--- src/rtl/sys_arr_row_sequencer_if.sv ---
// sys_arr_row_sequencer_if: command, row-stream, array-write and output-tracking signals of the row sequencer.
// SYS_ARR_SEQ_PERF_EN adds the perf counter outputs.
interface sys_arr_row_sequencer_if #(parameter int N = 4, parameter int DW = 16, parameter int SETW = 8);
  localparam int IW = $clog2(N);
  logic cmd_valid, cmd_ready, cmd_weights;
  logic [SETW-1:0] cmd_nsets;
  logic row_valid, row_ready;
  logic [N*DW-1:0] row_data, row_ps;
  logic drained, fifo_has_space;
  logic weight_en, input_en, partial_en;
  logic [IW-1:0] row_in_en, row_ps_en, row_out;
  logic [N*DW-1:0] array_in, array_in_partials;
  logic out_en, job_done, err_order;
`ifdef SYS_ARR_SEQ_PERF_EN
  logic [31:0] perf_busy, perf_stall_src, perf_stall_arr;
`endif
  modport master (
    input cmd_valid, cmd_weights, cmd_nsets, row_valid, row_data, row_ps, drained, fifo_has_space, out_en, row_out,
    output cmd_ready, row_ready, weight_en, input_en, partial_en, row_in_en, row_ps_en, array_in, array_in_partials,
    output job_done, err_order
`ifdef SYS_ARR_SEQ_PERF_EN
    , output perf_busy, perf_stall_src, perf_stall_arr
`endif
  );
  modport slave (
    output cmd_valid, cmd_weights, cmd_nsets, row_valid, row_data, row_ps, drained, fifo_has_space, out_en, row_out,
    input cmd_ready, row_ready, weight_en, input_en, partial_en, row_in_en, row_ps_en, array_in, array_in_partials,
    input job_done, err_order
`ifdef SYS_ARR_SEQ_PERF_EN
    , input perf_busy, perf_stall_src, perf_stall_arr
`endif
  );
endinterface

--- src/rtl/sys_arr_row_sequencer.sv ---
// sys_arr_row_sequencer: streams weight/input rows of a job into the systolic array and tracks returned rows.
// SYS_ARR_SEQ_PERF_EN enables the saturating busy/stall perf counters.
module sys_arr_row_sequencer #(
  parameter int N = 4,
  parameter int DW = 16,
  parameter int ROW_GAP = 1,
  parameter int SETW = 8
) (
  input logic clk,
  input logic RST,
  sys_arr_row_sequencer_if.master bus
);
  localparam int IW = $clog2(N);
  localparam int CW = SETW + IW;
  localparam int GW = ROW_GAP > 0 ? $clog2(ROW_GAP + 1) : 1;
  typedef enum logic [2:0] {IDLE, WAIT_DRAIN, LOAD_W, WAIT_SPACE, LOAD_IN, GAP, WAIT_OUT} state_t;
  state_t state, state_n;
  logic [IW-1:0] r;
  logic [SETW-1:0] nsets_q, set_cnt;
  logic [GW-1:0] gap_cnt;
  logic [CW-1:0] out_cnt, out_nxt;
  logic accept, hs, row_last, set_last, gap_done, set_adv;
  always_comb begin
    accept = bus.cmd_valid && state == IDLE;
    bus.cmd_ready = state == IDLE;
    bus.row_ready = state == LOAD_W || state == LOAD_IN;
    hs = bus.row_valid && bus.row_ready;
    row_last = r == IW'(N - 1);
    set_last = set_cnt == nsets_q - 1'b1;
    gap_done = gap_cnt == GW'(ROW_GAP - 1);
    out_nxt = out_cnt + CW'(bus.out_en);
    bus.job_done = state == WAIT_OUT && out_nxt == CW'(nsets_q) * CW'(N);
    state_n = state;
    case (state)
      IDLE:       state_n = accept ? (bus.cmd_weights ? WAIT_DRAIN : WAIT_SPACE) : IDLE;
      WAIT_DRAIN: state_n = bus.drained ? LOAD_W : WAIT_DRAIN;
      LOAD_W:     state_n = hs && row_last ? WAIT_SPACE : LOAD_W;
      WAIT_SPACE: state_n = bus.fifo_has_space ? LOAD_IN : WAIT_SPACE;
      LOAD_IN:    state_n = !hs ? LOAD_IN : ROW_GAP > 0 ? GAP : !row_last ? LOAD_IN : set_last ? WAIT_OUT : WAIT_SPACE;
      // r has already wrapped to 0 when the gap follows the last row of a matrix
      GAP:        state_n = !gap_done ? GAP : r != '0 ? LOAD_IN : set_last ? WAIT_OUT : WAIT_SPACE;
      WAIT_OUT:   state_n = bus.job_done ? IDLE : WAIT_OUT;
      default:    state_n = IDLE;
    endcase
    set_adv = state_n == WAIT_SPACE && (state == LOAD_IN || state == GAP);
  end
  always_ff @(posedge clk or posedge RST)
    if (RST) begin
      state <= IDLE;
      r <= '0;
      nsets_q <= '0;
      set_cnt <= '0;
      gap_cnt <= '0;
      out_cnt <= '0;
      bus.err_order <= 1'b0;
      bus.weight_en <= 1'b0;
      bus.input_en <= 1'b0;
      bus.partial_en <= 1'b0;
      bus.row_in_en <= '0;
      bus.row_ps_en <= '0;
      bus.array_in <= '0;
      bus.array_in_partials <= '0;
    end else begin
      state <= state_n;
      if (hs) r <= row_last ? '0 : r + 1'b1;
      gap_cnt <= state == GAP ? gap_cnt + 1'b1 : '0;
      if (accept) nsets_q <= bus.cmd_nsets == '0 ? SETW'(1) : bus.cmd_nsets;
      set_cnt <= accept ? '0 : set_adv ? set_cnt + 1'b1 : set_cnt;
      out_cnt <= accept ? '0 : out_nxt;
      bus.err_order <= !accept && (bus.err_order || (bus.out_en && bus.row_out != IW'(out_cnt % CW'(N))));
      bus.weight_en <= hs && state == LOAD_W;
      bus.input_en <= hs && state == LOAD_IN;
      bus.partial_en <= hs && state == LOAD_IN;
      bus.row_in_en <= hs ? r : '0;
      bus.row_ps_en <= hs && state == LOAD_IN ? r : '0;
      bus.array_in <= hs ? bus.row_data : '0;
      bus.array_in_partials <= hs && state == LOAD_IN ? bus.row_ps : '0;
    end
`ifdef SYS_ARR_SEQ_PERF_EN
  always_ff @(posedge clk or posedge RST)
    if (RST) begin
      bus.perf_busy <= '0;
      bus.perf_stall_src <= '0;
      bus.perf_stall_arr <= '0;
    end else begin
      bus.perf_busy <= accept ? '0 : bus.perf_busy + 32'(state != IDLE && !(&bus.perf_busy));
      bus.perf_stall_src <= accept ? '0 : bus.perf_stall_src + 32'(bus.row_ready && !bus.row_valid && !(&bus.perf_stall_src));
      bus.perf_stall_arr <= accept ? '0 :
        bus.perf_stall_arr + 32'((state == WAIT_DRAIN || state == WAIT_SPACE) && !(&bus.perf_stall_arr));
    end
`endif
endmodule

--- src/flat_wrapper.sv ---
// flat-port wrapper written by rule: the top's interface ports become plain ports
module sys_arr_row_sequencer_flat 
#(
  parameter int N = 4,
  parameter int DW = 16,
  parameter int ROW_GAP = 1,
  parameter int SETW = 8
)
  (clk, RST, bus_cmd_valid, bus_cmd_weights, bus_cmd_nsets, bus_row_valid, bus_row_data, bus_row_ps, bus_drained, bus_fifo_has_space, bus_out_en, bus_row_out, bus_cmd_ready, bus_row_ready, bus_weight_en, bus_input_en, bus_partial_en, bus_row_in_en, bus_row_ps_en, bus_array_in, bus_array_in_partials, bus_job_done, bus_err_order);
  sys_arr_row_sequencer_if #(.N(N), .DW(DW), .SETW(SETW)) bus_i ();
  input logic clk;
  input logic RST;
  input wire logic [$bits(bus_i.cmd_valid)-1:0] bus_cmd_valid;
  input wire logic [$bits(bus_i.cmd_weights)-1:0] bus_cmd_weights;
  input wire logic [$bits(bus_i.cmd_nsets)-1:0] bus_cmd_nsets;
  input wire logic [$bits(bus_i.row_valid)-1:0] bus_row_valid;
  input wire logic [$bits(bus_i.row_data)-1:0] bus_row_data;
  input wire logic [$bits(bus_i.row_ps)-1:0] bus_row_ps;
  input wire logic [$bits(bus_i.drained)-1:0] bus_drained;
  input wire logic [$bits(bus_i.fifo_has_space)-1:0] bus_fifo_has_space;
  input wire logic [$bits(bus_i.out_en)-1:0] bus_out_en;
  input wire logic [$bits(bus_i.row_out)-1:0] bus_row_out;
  output wire logic [$bits(bus_i.cmd_ready)-1:0] bus_cmd_ready;
  output wire logic [$bits(bus_i.row_ready)-1:0] bus_row_ready;
  output wire logic [$bits(bus_i.weight_en)-1:0] bus_weight_en;
  output wire logic [$bits(bus_i.input_en)-1:0] bus_input_en;
  output wire logic [$bits(bus_i.partial_en)-1:0] bus_partial_en;
  output wire logic [$bits(bus_i.row_in_en)-1:0] bus_row_in_en;
  output wire logic [$bits(bus_i.row_ps_en)-1:0] bus_row_ps_en;
  output wire logic [$bits(bus_i.array_in)-1:0] bus_array_in;
  output wire logic [$bits(bus_i.array_in_partials)-1:0] bus_array_in_partials;
  output wire logic [$bits(bus_i.job_done)-1:0] bus_job_done;
  output wire logic [$bits(bus_i.err_order)-1:0] bus_err_order;
  assign bus_i.cmd_valid = bus_cmd_valid;
  assign bus_i.cmd_weights = bus_cmd_weights;
  assign bus_i.cmd_nsets = bus_cmd_nsets;
  assign bus_i.row_valid = bus_row_valid;
  assign bus_i.row_data = bus_row_data;
  assign bus_i.row_ps = bus_row_ps;
  assign bus_i.drained = bus_drained;
  assign bus_i.fifo_has_space = bus_fifo_has_space;
  assign bus_i.out_en = bus_out_en;
  assign bus_i.row_out = bus_row_out;
  assign bus_cmd_ready = bus_i.cmd_ready;
  assign bus_row_ready = bus_i.row_ready;
  assign bus_weight_en = bus_i.weight_en;
  assign bus_input_en = bus_i.input_en;
  assign bus_partial_en = bus_i.partial_en;
  assign bus_row_in_en = bus_i.row_in_en;
  assign bus_row_ps_en = bus_i.row_ps_en;
  assign bus_array_in = bus_i.array_in;
  assign bus_array_in_partials = bus_i.array_in_partials;
  assign bus_job_done = bus_i.job_done;
  assign bus_err_order = bus_i.err_order;
  sys_arr_row_sequencer #(.N(N), .DW(DW), .ROW_GAP(ROW_GAP), .SETW(SETW)) u_core (.clk(clk), .RST(RST), .bus(bus_i));
endmodule
--- config.mk ---
export PLATFORM = asap7
export DESIGN_NAME = sys_arr_row_sequencer_flat
export DESIGN_NICKNAME = d
export VERILOG_FILES = /design/src/rtl/sys_arr_row_sequencer_if.sv /design/src/rtl/sys_arr_row_sequencer.sv /design/src/flat_wrapper.sv
export SDC_FILE = /design/constraint.sdc
export NUM_CORES = 1
export LEC_CHECK = 0
export BUFFER_PORTS_ARGS = -buffer_cell BUFx4_ASAP7_75t_R
export CAP_MARGIN = 20
export CORE_ASPECT_RATIO = 0.5
export CORE_MARGIN = 1
export CORE_UTILIZATION = 51
export CORNER = BC
export CTS_CLUSTER_SIZE = 16
export DETAILED_ROUTE_END_ITERATION = 10
export GPL_ROUTABILITY_DRIVEN = 0
export HOLD_SLACK_MARGIN = 3.0
export PLACE_DENSITY = 0.87
export SYNTH_ARGS = -nofsm -noshare
export SYNTH_HDL_FRONTEND = slang
export SYNTH_SLANG_ARGS = --single-unit
--- constraint.sdc ---
# times in ps, capacitances in fF
create_clock -name clk -period 410 [get_ports clk]
set_input_delay 61.5 -clock clk [delete_from_list [all_inputs] [get_ports clk]]
set_output_delay 61.5 -clock clk [all_outputs]
set_load 2 [all_outputs]
==> results of run 1 <==
cell usage after synthesis (all sizes together):
| cell type | n |
|---|---|
| NOR2 | 8 |
| AOI21 | 2 |
| DFFASRHQN | 167 |
| OR4 | 8 |
| TIEHI | 1 |
| AND2 | 146 |
| OA21 | 11 |
| AOI211 | 1 |
| AND4 | 3 |
| AO21 | 9 |
| OA211 | 3 |
| XNOR2 | 19 |
| AND3 | 22 |
| AO221 | 1 |
| NOR3 | 1 |
| INV | 154 |
| OR2 | 7 |
| OAI21 | 7 |
| XOR2 | 12 |
| NAND2 | 10 |
| OR3 | 14 |
| OR5 | 3 |
| BUF | 24 |
| AO22 | 1 |
| NAND3 | 1 |
| AND5 | 2 |
worst reg2reg max path: stages, from the launching register on:
cell,delay (ps)
DFFASRHQNx1,57
AND4x2,42
AOI211x1,18
OR3x1,23
OA211x2,36
OR5x1,47
OAI21x1,13
AND3x2,21
kinds of logic (layout without fill, tap and decap cells):
logic type / count (synthesis) / after routing / synth area share, %
AOI/OAI and AO/OA: 35 / 35 / 3.73
and+or+nand+nor: 225 / 225 / 20.0
DFF: 167 / 167 / 62.8
buffers and inverters: 178 / 474 / 8.49
other: 1 / 167 / 0.0434
xor gates and xnor gates: 31 / 31 / 4.95
worst paths after layout:
check,to,from,slack [ps],cells after the start
max in group asynchronous,u_core.bus.row_ps_en[1],RST,281,3
hold / removal,u_core.bus.array_in_partials[33],bus_row_ps[33],15,2
min in group asynchronous,u_core.bus.array_in_partials[43],RST,31,2
hold reg to reg,u_core.bus.err_order,u_core.bus.err_order,49,2
setup / recovery,bus_job_done,u_core.out_cnt[0],22,8
setup reg to reg,u_core.set_cnt[7],u_core.nsets_q[0],137,7
power breakdown:
part           switching (uW)  internal (uW)  leakage [uW]
clock network             250            301       0.00475
logic                     283            402        0.0522
registers                81.1            572        0.0172
through the flow:
stage / total power (uW) / hold WS, ps / instance area [um2]
global route: 1950 / 12.1 / 143
detailed placement: 1350 / 49.3 / 138
global placement: 1340 / 49.2 / 138
floorplan: 1130 / 46.9 / 108
finish: 1890 / 14.7 / 143
CTS: 1900 / 15.0 / 143
placed cells by master, fill, tap and decap left out, types with 6 or more instances in the layout:
cell / count
AND2x2: 146
AND3x1: 21
AO21x1: 9
BUFx10: 16
BUFx4: 285
DFFASRHQNx1: 167
INVx1: 153
INVx5: 6
NAND2x1: 10
NOR2x1: 8
OA21x2: 11
OAI21x1: 7
OR2x2: 7
OR3x1: 14
OR4x1: 8
TIEHIx1: 167
XNOR2x2: 18
XOR2x2: 12
state kept, by name, indices dropped and copies added (netlist names), 3 cells and up:
| signal | flops |
|---|---|
| u_core.bus.array_in | 64 |
| u_core.state | 3 |
| u_core.out_cnt | 10 |
| u_core.nsets_q | 8 |
| u_core.set_cnt | 8 |
| u_core.bus.array_in_partials | 64 |
per-layer routing:
layer,up-vias,wire length [um],track usage (%),share of wire (%)
M2,3533,590,18.6,27
M1,2589,-,-,-
M5,2,279,6.72,13
M4,238,203,3.02,9.4
M7,-,0,0,0
M6,2,0,0,0
M3,507,1090,22.3,50
final cells by class:
class	count	area, um2	share of cell area, %
Clock buffer	22	4.20	2.93
Clock inverter	10	1.44	1.01
Inverter	154	6.77	4.71
Multi-Input combinational cell	291	28.9	20.2
Sequential cell	167	63.3	44.1
Tap cell	72	2.10	1.46
Tie cell	167	7.30	5.09
Timing Repair Buffer	288	29.5	20.5
==> impl_metrics.json, run 1 <==
{
  "cts_tree": "built",
  "peakVddDrop_uv": 5030,
  "max_freq_ghz": 2.58,
  "die_h_um": 11.9,
  "min_period_ps": 388,
  "cp_max_fo": 6,
  "diodes": 0,
  "vias": 6871,
  "worstSetupPathType": "reg2out",
  "grt_usage_pct": 10.2,
  "drive_gt1_share_pct": 47.4,
  "final_min_period_over_clock_period_pct": 94.5,
  "grt-ovfl-total": 0,
  "post_cts_resized": 0,
  "synth_top_cell_area_share_pct": 62.8,
  "rsz0062_at_grt": "no",
  "post-place-ws_ps": 72.1,
  "relSlewSlack_pct": 46.4,
  "postCtsSetupRepairBufs": 0,
  "grt_pass1_wl_um": 3350,
  "grt_max_degree": 69,
  "cts_hold_buffers": 0,
  "finalSetupTns_ps": 0,
  "hold_viol": 0,
  "ios": 285,
  "setup_slack_ps": 22.5,
  "drt-pass1-iter-count": 4,
  "max_cap_viol_count": 0,
  "wl_per_cell_um": 1.85,
  "ys_warn_count": 1,
  "setup_violations": 0,
  "clkTransAtPathRegs_ps": 14,
  "hold_class": "in2reg",
  "clock_skew_ps": 4.37,
  "wl_um": 2170,
  "avgSynthCellArea_um2": 0.158,
  "seq_area_frac_synth_pct": 62.8,
  "cpPeakStageDelay_ps": 54,
  "path_delay_family": "simple AND/OR/NAND/NOR gates",
  "avgViaCountPerCell": 5.87,
  "fp.coreArea_um2": 193,
  "synth_area_um2": 101,
  "die_x_um": 21.9,
  "start_kind": "register",
  "cp_data_arrival_time_ps": 326,
  "yosysUniqueCellTypes": 31,
  "synth_area_leaders": "DFFASRHQNx1 (63%), AND2x2 (13%), INVx1 (6.7%), XNOR2x2 (2.9%), XOR2x2 (1.9%)",
  "end_kind": "output port",
  "rows": 36,
  "path_cells": "OR2x2 > OR4x1 > OR4x1 > XOR2x2 > XNOR2x2 > OR3x1 > NOR2x1 > BUFx4",
  "utilization_pct": 74.5,
  "grt_pass1_vias": 6798,
  "nFillCells": 886,
  "worstPathRequired_ps": 349,
  "critPathSlowestCell": "DFFASRHQNx1",
  "fin_cells": 1171,
  "drc": 0,
  "nNetsFinal": 1232,
  "start_util_pct": 52.3,
  "synth_area_leader_cell": "DFFASRHQNx1",
  "root_buffer": "BUFx4",
  "p_per_area_mw_per_mm2": 13200,
  "die-area_um2": 261,
  "path_buf_inv": 1,
  "dp_hpwl_um": 1760,
  "syn_inst": 637,
  "drt_iter0_markers": 189,
  "cts_htree_levels": 4,
  "portBuffers": 284,
  "dp.cells": 1139,
  "yosys_register_bits": 167,
  "area_delta_synth_final_pct": 42.3,
  "crit_top_cell": "OR4x1",
  "clock-sinks": 167,
  "final_max_slew_viol_count": 0,
  "ant_nets": 0,
  "outcome": "complete, no violations",
  "p_leak_uw": 0.0742,
  "clockBufferDepth": 2,
  "cts_buffers": 17,
  "clk_latency_ps": 62,
  "worstMarginPinSlew_ps": 172
}
(Power assumes the default switching activity.)
==> inputs of run 2 (changes only) <==
REMOVE_ABC_BUFFERS = 1   (was not set)
==> impl_metrics.json, run 2 (synthesized netlist as in run 1, its figures left out) <==
{
  "outcome": "complete, no violations",
  "post_cts_resized": 0,
  "power_frac_comb_pct": 36.0,
  "die-area_um2": 261,
  "most-common-layout-cells": "BUFx4 (285), DFFASRHQNx1 (167), TIEHIx1 (167)",
  "intPower_uw": 1280,
  "hold_viol": 0,
  "vias": 7018,
  "final_max_slew_viol_count": 0,
  "diodes": 0,
  "grt-ovfl-total": 0,
  "total_power_uw": 1910,
  "sequentialPowerShare_pct": 34.3,
  "ant_nets": 0,
  "max_cap_viol_count": 0,
  "layout_commonest_cell": "BUFx4",
  "fp.coreArea_um2": 193,
  "dp_hpwl_um": 1740,
  "die_h_um": 11.9,
  "p_leak_uw": 0.0742,
  "end_kind": "output port",
  "cp_data_arrival_time_ps": 331,
  "clock_skew_ps": 4.15,
  "hold_ws_ps": 13.7,
  "ios": 285,
  "grt_pass1_wl_um": 3360,
  "drt-pass1-iter-count": 4,
  "p_per_area_mw_per_mm2": 13200,
  "final_min_period_over_clock_period_pct": 95.7,
  "hold_class": "in2reg",
  "p_switching_uw": 626,
  "clk_latency_ps": 62,
  "max_freq_ghz": 2.55,
  "worstMarginPinSlew_ps": 182,
  "postCtsSetupRepairBufs": 0,
  "clock_power_share_pct": 29.7,
  "grt_usage_pct": 10.2,
  "cts_tree": "built",
  "cts_hold_buffers": 0,
  "cp_max_fo": 6,
  "rows": 36,
  "die_x_um": 21.9,
  "start_util_pct": 52.3,
  "finalSetupTns_ps": 0,
  "portBuffers": 284,
  "rsz0062_at_grt": "no",
  "grt_pass1_vias": 6833,
  "wl_um": 2180,
  "nNetsFinal": 1231,
  "worstPathRequired_ps": 349,
  "cts_buffers": 17,
  "worstSetupPathType": "reg2out",
  "root_buffer": "BUFx4",
  "relSlewSlack_pct": 43.2,
  "avgViaCountPerCell": 6.00,
  "cts_htree_levels": 4,
  "min_period_ps": 392,
  "sw_frac_of_total_pct": 32.8,
  "drc": 0,
  "area_delta_synth_final_pct": 42.7,
  "drt_iter0_markers": 181,
  "grt_max_degree": 71,
  "peakVddDrop_uv": 4370,
  "reg_top3": "u_core.bus.array_in: 64 flops, u_core.bus.array_in_partials: 64 flops, u_core.out_cnt: 10 flops",
  "start_kind": "register",
  "clockBufferDepth": 2,
  "drive_gt1_share_pct": 47.4,
  "clkTransAtPathRegs_ps": 16,
  "clock-sinks": 167,
  "setup_violations": 0,
  "wl_per_cell_um": 1.86
}
run 2: cell types whose count changed in the layout (fill, tap and decap cells not counted), sizes merged:
| cell | before | now |
|---|---|---|
| INV | 162 | 161 |
| CKINVDC | 2 | 4 |
| BUF | 310 | 308 |
run 2: worst paths after layout:
| check | cells past startpoint | slack, ps | startpoint | to |
|---|---|---|---|---|
| min | 2 | 14 | bus_row_ps[24] | u_core.bus.array_in_partials[24] |
| max in group asynchronous | 3 | 277 | RST | u_core.bus.array_in[38] |
| min reg2reg | 2 | 51 | u_core.bus.err_order | u_core.bus.err_order |
| max | 8 | 18 | u_core.out_cnt[0] | bus_job_done |
| max reg2reg | 6 | 130 | u_core.state[1] | u_core.r[1] |
| min in group asynchronous | 2 | 25 | RST | u_core.bus.array_in_partials[31] |
run 2: power groups by stage:
stage	logic (uW)	clock network (uW)	registers, uW
5_1_grt	717	589	661
3_3_place_gp	679	0	661
2_1_floorplan	455	0	655
3_5_place_dp	687	0	665
4_1_cts	690	571	655
6_report	687	566	654
run 2: per-layer routing:
| layer | routed length (um) | global-route usage, % | vias up | share of wire (%) |
|---|---|---|---|---|
| M7 | 0 | 0 | - | 0 |
| M6 | 0 | 0 | 2 | 0 |
| M5 | 275 | 6.36 | 2 | 13 |
| M4 | 204 | 3.15 | 257 | 9.4 |
| M3 | 1060 | 21.4 | 575 | 49 |
| M2 | 638 | 19.5 | 3595 | 29 |
| M1 | - | - | 2587 | - |
run 2: cell type report:
class	instances	area, um2
Multi-Input combinational cell	291	28.9
Tie cell	167	7.30
Timing Repair Buffer	287	29.4
Inverter	154	6.77
Fill cell	907	48.7
Tap cell	72	2.10
Sequential cell	167	63.3
Clock inverter	11	2.03
Clock buffer	21	4.14
run 2: worst max-delay path: stages, from the launching register on:
cell and delay (ps):
DFFASRHQNx1 55, OR2x2 26, OR4x1 43, OR4x1 34, XOR2x2 28, XNOR2x2 26
OR3x1 25, NOR2x1 10, BUFx4 19
run 2: metrics by stage:
| stage | worst slack (ps) | instance area (um2) | utilization, % | cells |
|---|---|---|---|---|
| floorplan | 34.5 | 106 | - | 779 |
| global placement | 72.3 | 138 | 71.5 | 1138 |
| detailed placement | 69.1 | 138 | 71.5 | 1138 |
| CTS | 16.4 | 144 | 74.7 | 1170 |
| global route | 9.62 | 144 | 74.7 | 1170 |
| finish | 17.5 | 144 | 74.7 | 1170 |
==> inputs of run 3 (changes only) <==
BUFFER_PORTS_ARGS = -buffer_cell BUFx2_ASAP7_75t_R   (was -buffer_cell BUFx4_ASAP7_75t_R)
==> impl_metrics.json, run 3 (synthesized netlist as in run 1, its figures left out) <==
{
  "post_cts_resized": 0,
  "p_per_area_mw_per_mm2": 13300,
  "hold_class": "in2reg",
  "max_cap_viol_count": 0,
  "clock_skew_ps": 4.09,
  "nFillCells": 936,
  "die_h_um": 11.9,
  "drt_iter0_markers": 161,
  "clockBufferDepth": 2,
  "outcome": "complete, no violations",
  "most-common-layout-cells": "BUFx2 (285), DFFASRHQNx1 (167), TIEHIx1 (167)",
  "setup_violations": 0,
  "peakVddDrop_uv": 4950,
  "final_max_slew_viol_count": 0,
  "root_buffer": "BUFx4",
  "worstMarginPinSlew_ps": 186,
  "grt_pass1_wl_um": 3290,
  "cts_buffers": 17,
  "grt_pass1_vias": 6866,
  "grt_usage_pct": 9.92,
  "ios": 285,
  "clk_latency_ps": 61,
  "die-area_um2": 261,
  "fin_cells": 1169,
  "portBuffers": 284,
  "fp.coreArea_um2": 193,
  "cts_hold_buffers": 0,
  "start_util_pct": 52.3,
  "finalSetupTns_ps": 0,
  "grt_max_degree": 69,
  "dp_hpwl_um": 1720,
  "worstSetupPathType": "reg2out",
  "total_power_uw": 1800,
  "nNetsFinal": 1231,
  "crit_top_cell": "OR4x1",
  "clkTransAtPathRegs_ps": 17,
  "cp_max_fo": 6,
  "cpPeakStageDelay_ps": 54,
  "final_min_period_over_clock_period_pct": 94.4,
  "path_cells": "OR2x2 > OR4x1 > OR4x1 > XOR2x2 > XNOR2x2 > OR3x1 > NOR2x1 > BUFx2",
  "ant_nets": 0,
  "wl_per_cell_um": 1.84,
  "min_period_ps": 387,
  "r2r_slack_ps": 135,
  "cts_htree_levels": 4,
  "avgViaCountPerCell": 5.91,
  "hold_viol": 0,
  "rsz0062_at_grt": "no",
  "rows": 36,
  "cts_tree": "built",
  "wl_um": 2150,
  "cp_data_arrival_time_ps": 326,
  "drive_gt1_share_pct": 47.3,
  "critPathSlowestCell": "DFFASRHQNx1",
  "dp.cells": 1138,
  "start_kind": "register",
  "postCtsSetupRepairBufs": 0,
  "layout_commonest_cell": "BUFx2",
  "die_x_um": 21.9,
  "end_kind": "output port",
  "reg_top3": "u_core.bus.array_in: 64 flops, u_core.bus.array_in_partials: 64 flops, u_core.out_cnt: 10 flops",
  "p_leak_uw": 0.0642,
  "max_freq_ghz": 2.58,
  "vias": 6913,
  "drc": 0,
  "worstPathRequired_ps": 349,
  "diodes": 0,
  "drt-pass1-iter-count": 4,
  "grt-ovfl-total": 0,
  "clock-sinks": 167,
  "area_delta_synth_final_pct": 33.9,
  "relSlewSlack_pct": 42.0
}
run 3: cell types whose count changed in the layout (fill, tap and decap cells not counted), sizes merged:
cell	before	now
INV	161	162
CKINVDC	4	3
BUF	308	307
run 3: path summary, 6_finish.rpt:
path,start,to,cells past startpoint
max in group asynchronous,RST,u_core.bus.err_order,3
hold reg to reg,u_core.bus.err_order,u_core.bus.err_order,2
setup / recovery,u_core.out_cnt[0],bus_job_done,8
setup reg to reg,u_core.nsets_q[0],u_core.set_cnt[7],7
hold / removal,bus_row_data[23],u_core.bus.array_in[23],2
min in group asynchronous,RST,u_core.bus.array_in_partials[20],2
run 3: critical path: cells and delay by family, from the launching register on:
family	cells	cell delay, ps
flops	1	54
buf+inv	1	15
simple gates	5	138
xor+xnor	2	54
run 3: area by class of cell:
| class | count | area (um2) | area share (%) |
|---|---|---|---|
| Tap cell | 72 | 2.10 | 1.56 |
| Timing Repair Buffer | 287 | 21.1 | 15.6 |
| Inverter | 154 | 6.77 | 5.01 |
| Tie cell | 167 | 7.30 | 5.41 |
| Sequential cell | 167 | 63.3 | 46.9 |
| Clock buffer | 20 | 3.85 | 2.85 |
| Clock inverter | 11 | 1.68 | 1.24 |
| Multi-Input combinational cell | 291 | 28.9 | 21.4 |
run 3: where the power goes:
part	total, uW	leakage, uW	switching, uW	internal [uW]
sequential	654	0.0172	82.7	572
combinational	619	0.0425	283	336
clock	528	0.00445	249	279
total	1800	0.0642	615	1190
run 3: layer usage:
| layer | share of wire, % | GRT usage [%] | wire length, um |
|---|---|---|---|
| M6 | 0 | 0 | 0 |
| M2 | 29 | 18.3 | 616 |
| M4 | 9.8 | 3.39 | 211 |
| M3 | 49 | 21.4 | 1070 |
| M7 | 0 | 0 | 0 |
| M5 | 12 | 5.97 | 260 |
run 3: per-stage QoR:
| stage | util [%] | setup slack [ps] | cell area [um2] | hold slack (ps) |
|---|---|---|---|---|
| after floorplan | - | 34.5 | 106 | 46.9 |
| after global placement | 67.2 | 77.4 | 129 | 50.4 |
| after detailed placement | 67.2 | 73.6 | 129 | 50.0 |
| after CTS | 70.1 | 20.9 | 135 | 8.20 |
| after global routing | 70.1 | 13.3 | 135 | 6.69 |
| final | 70.1 | 22.8 | 135 | 8.98 |
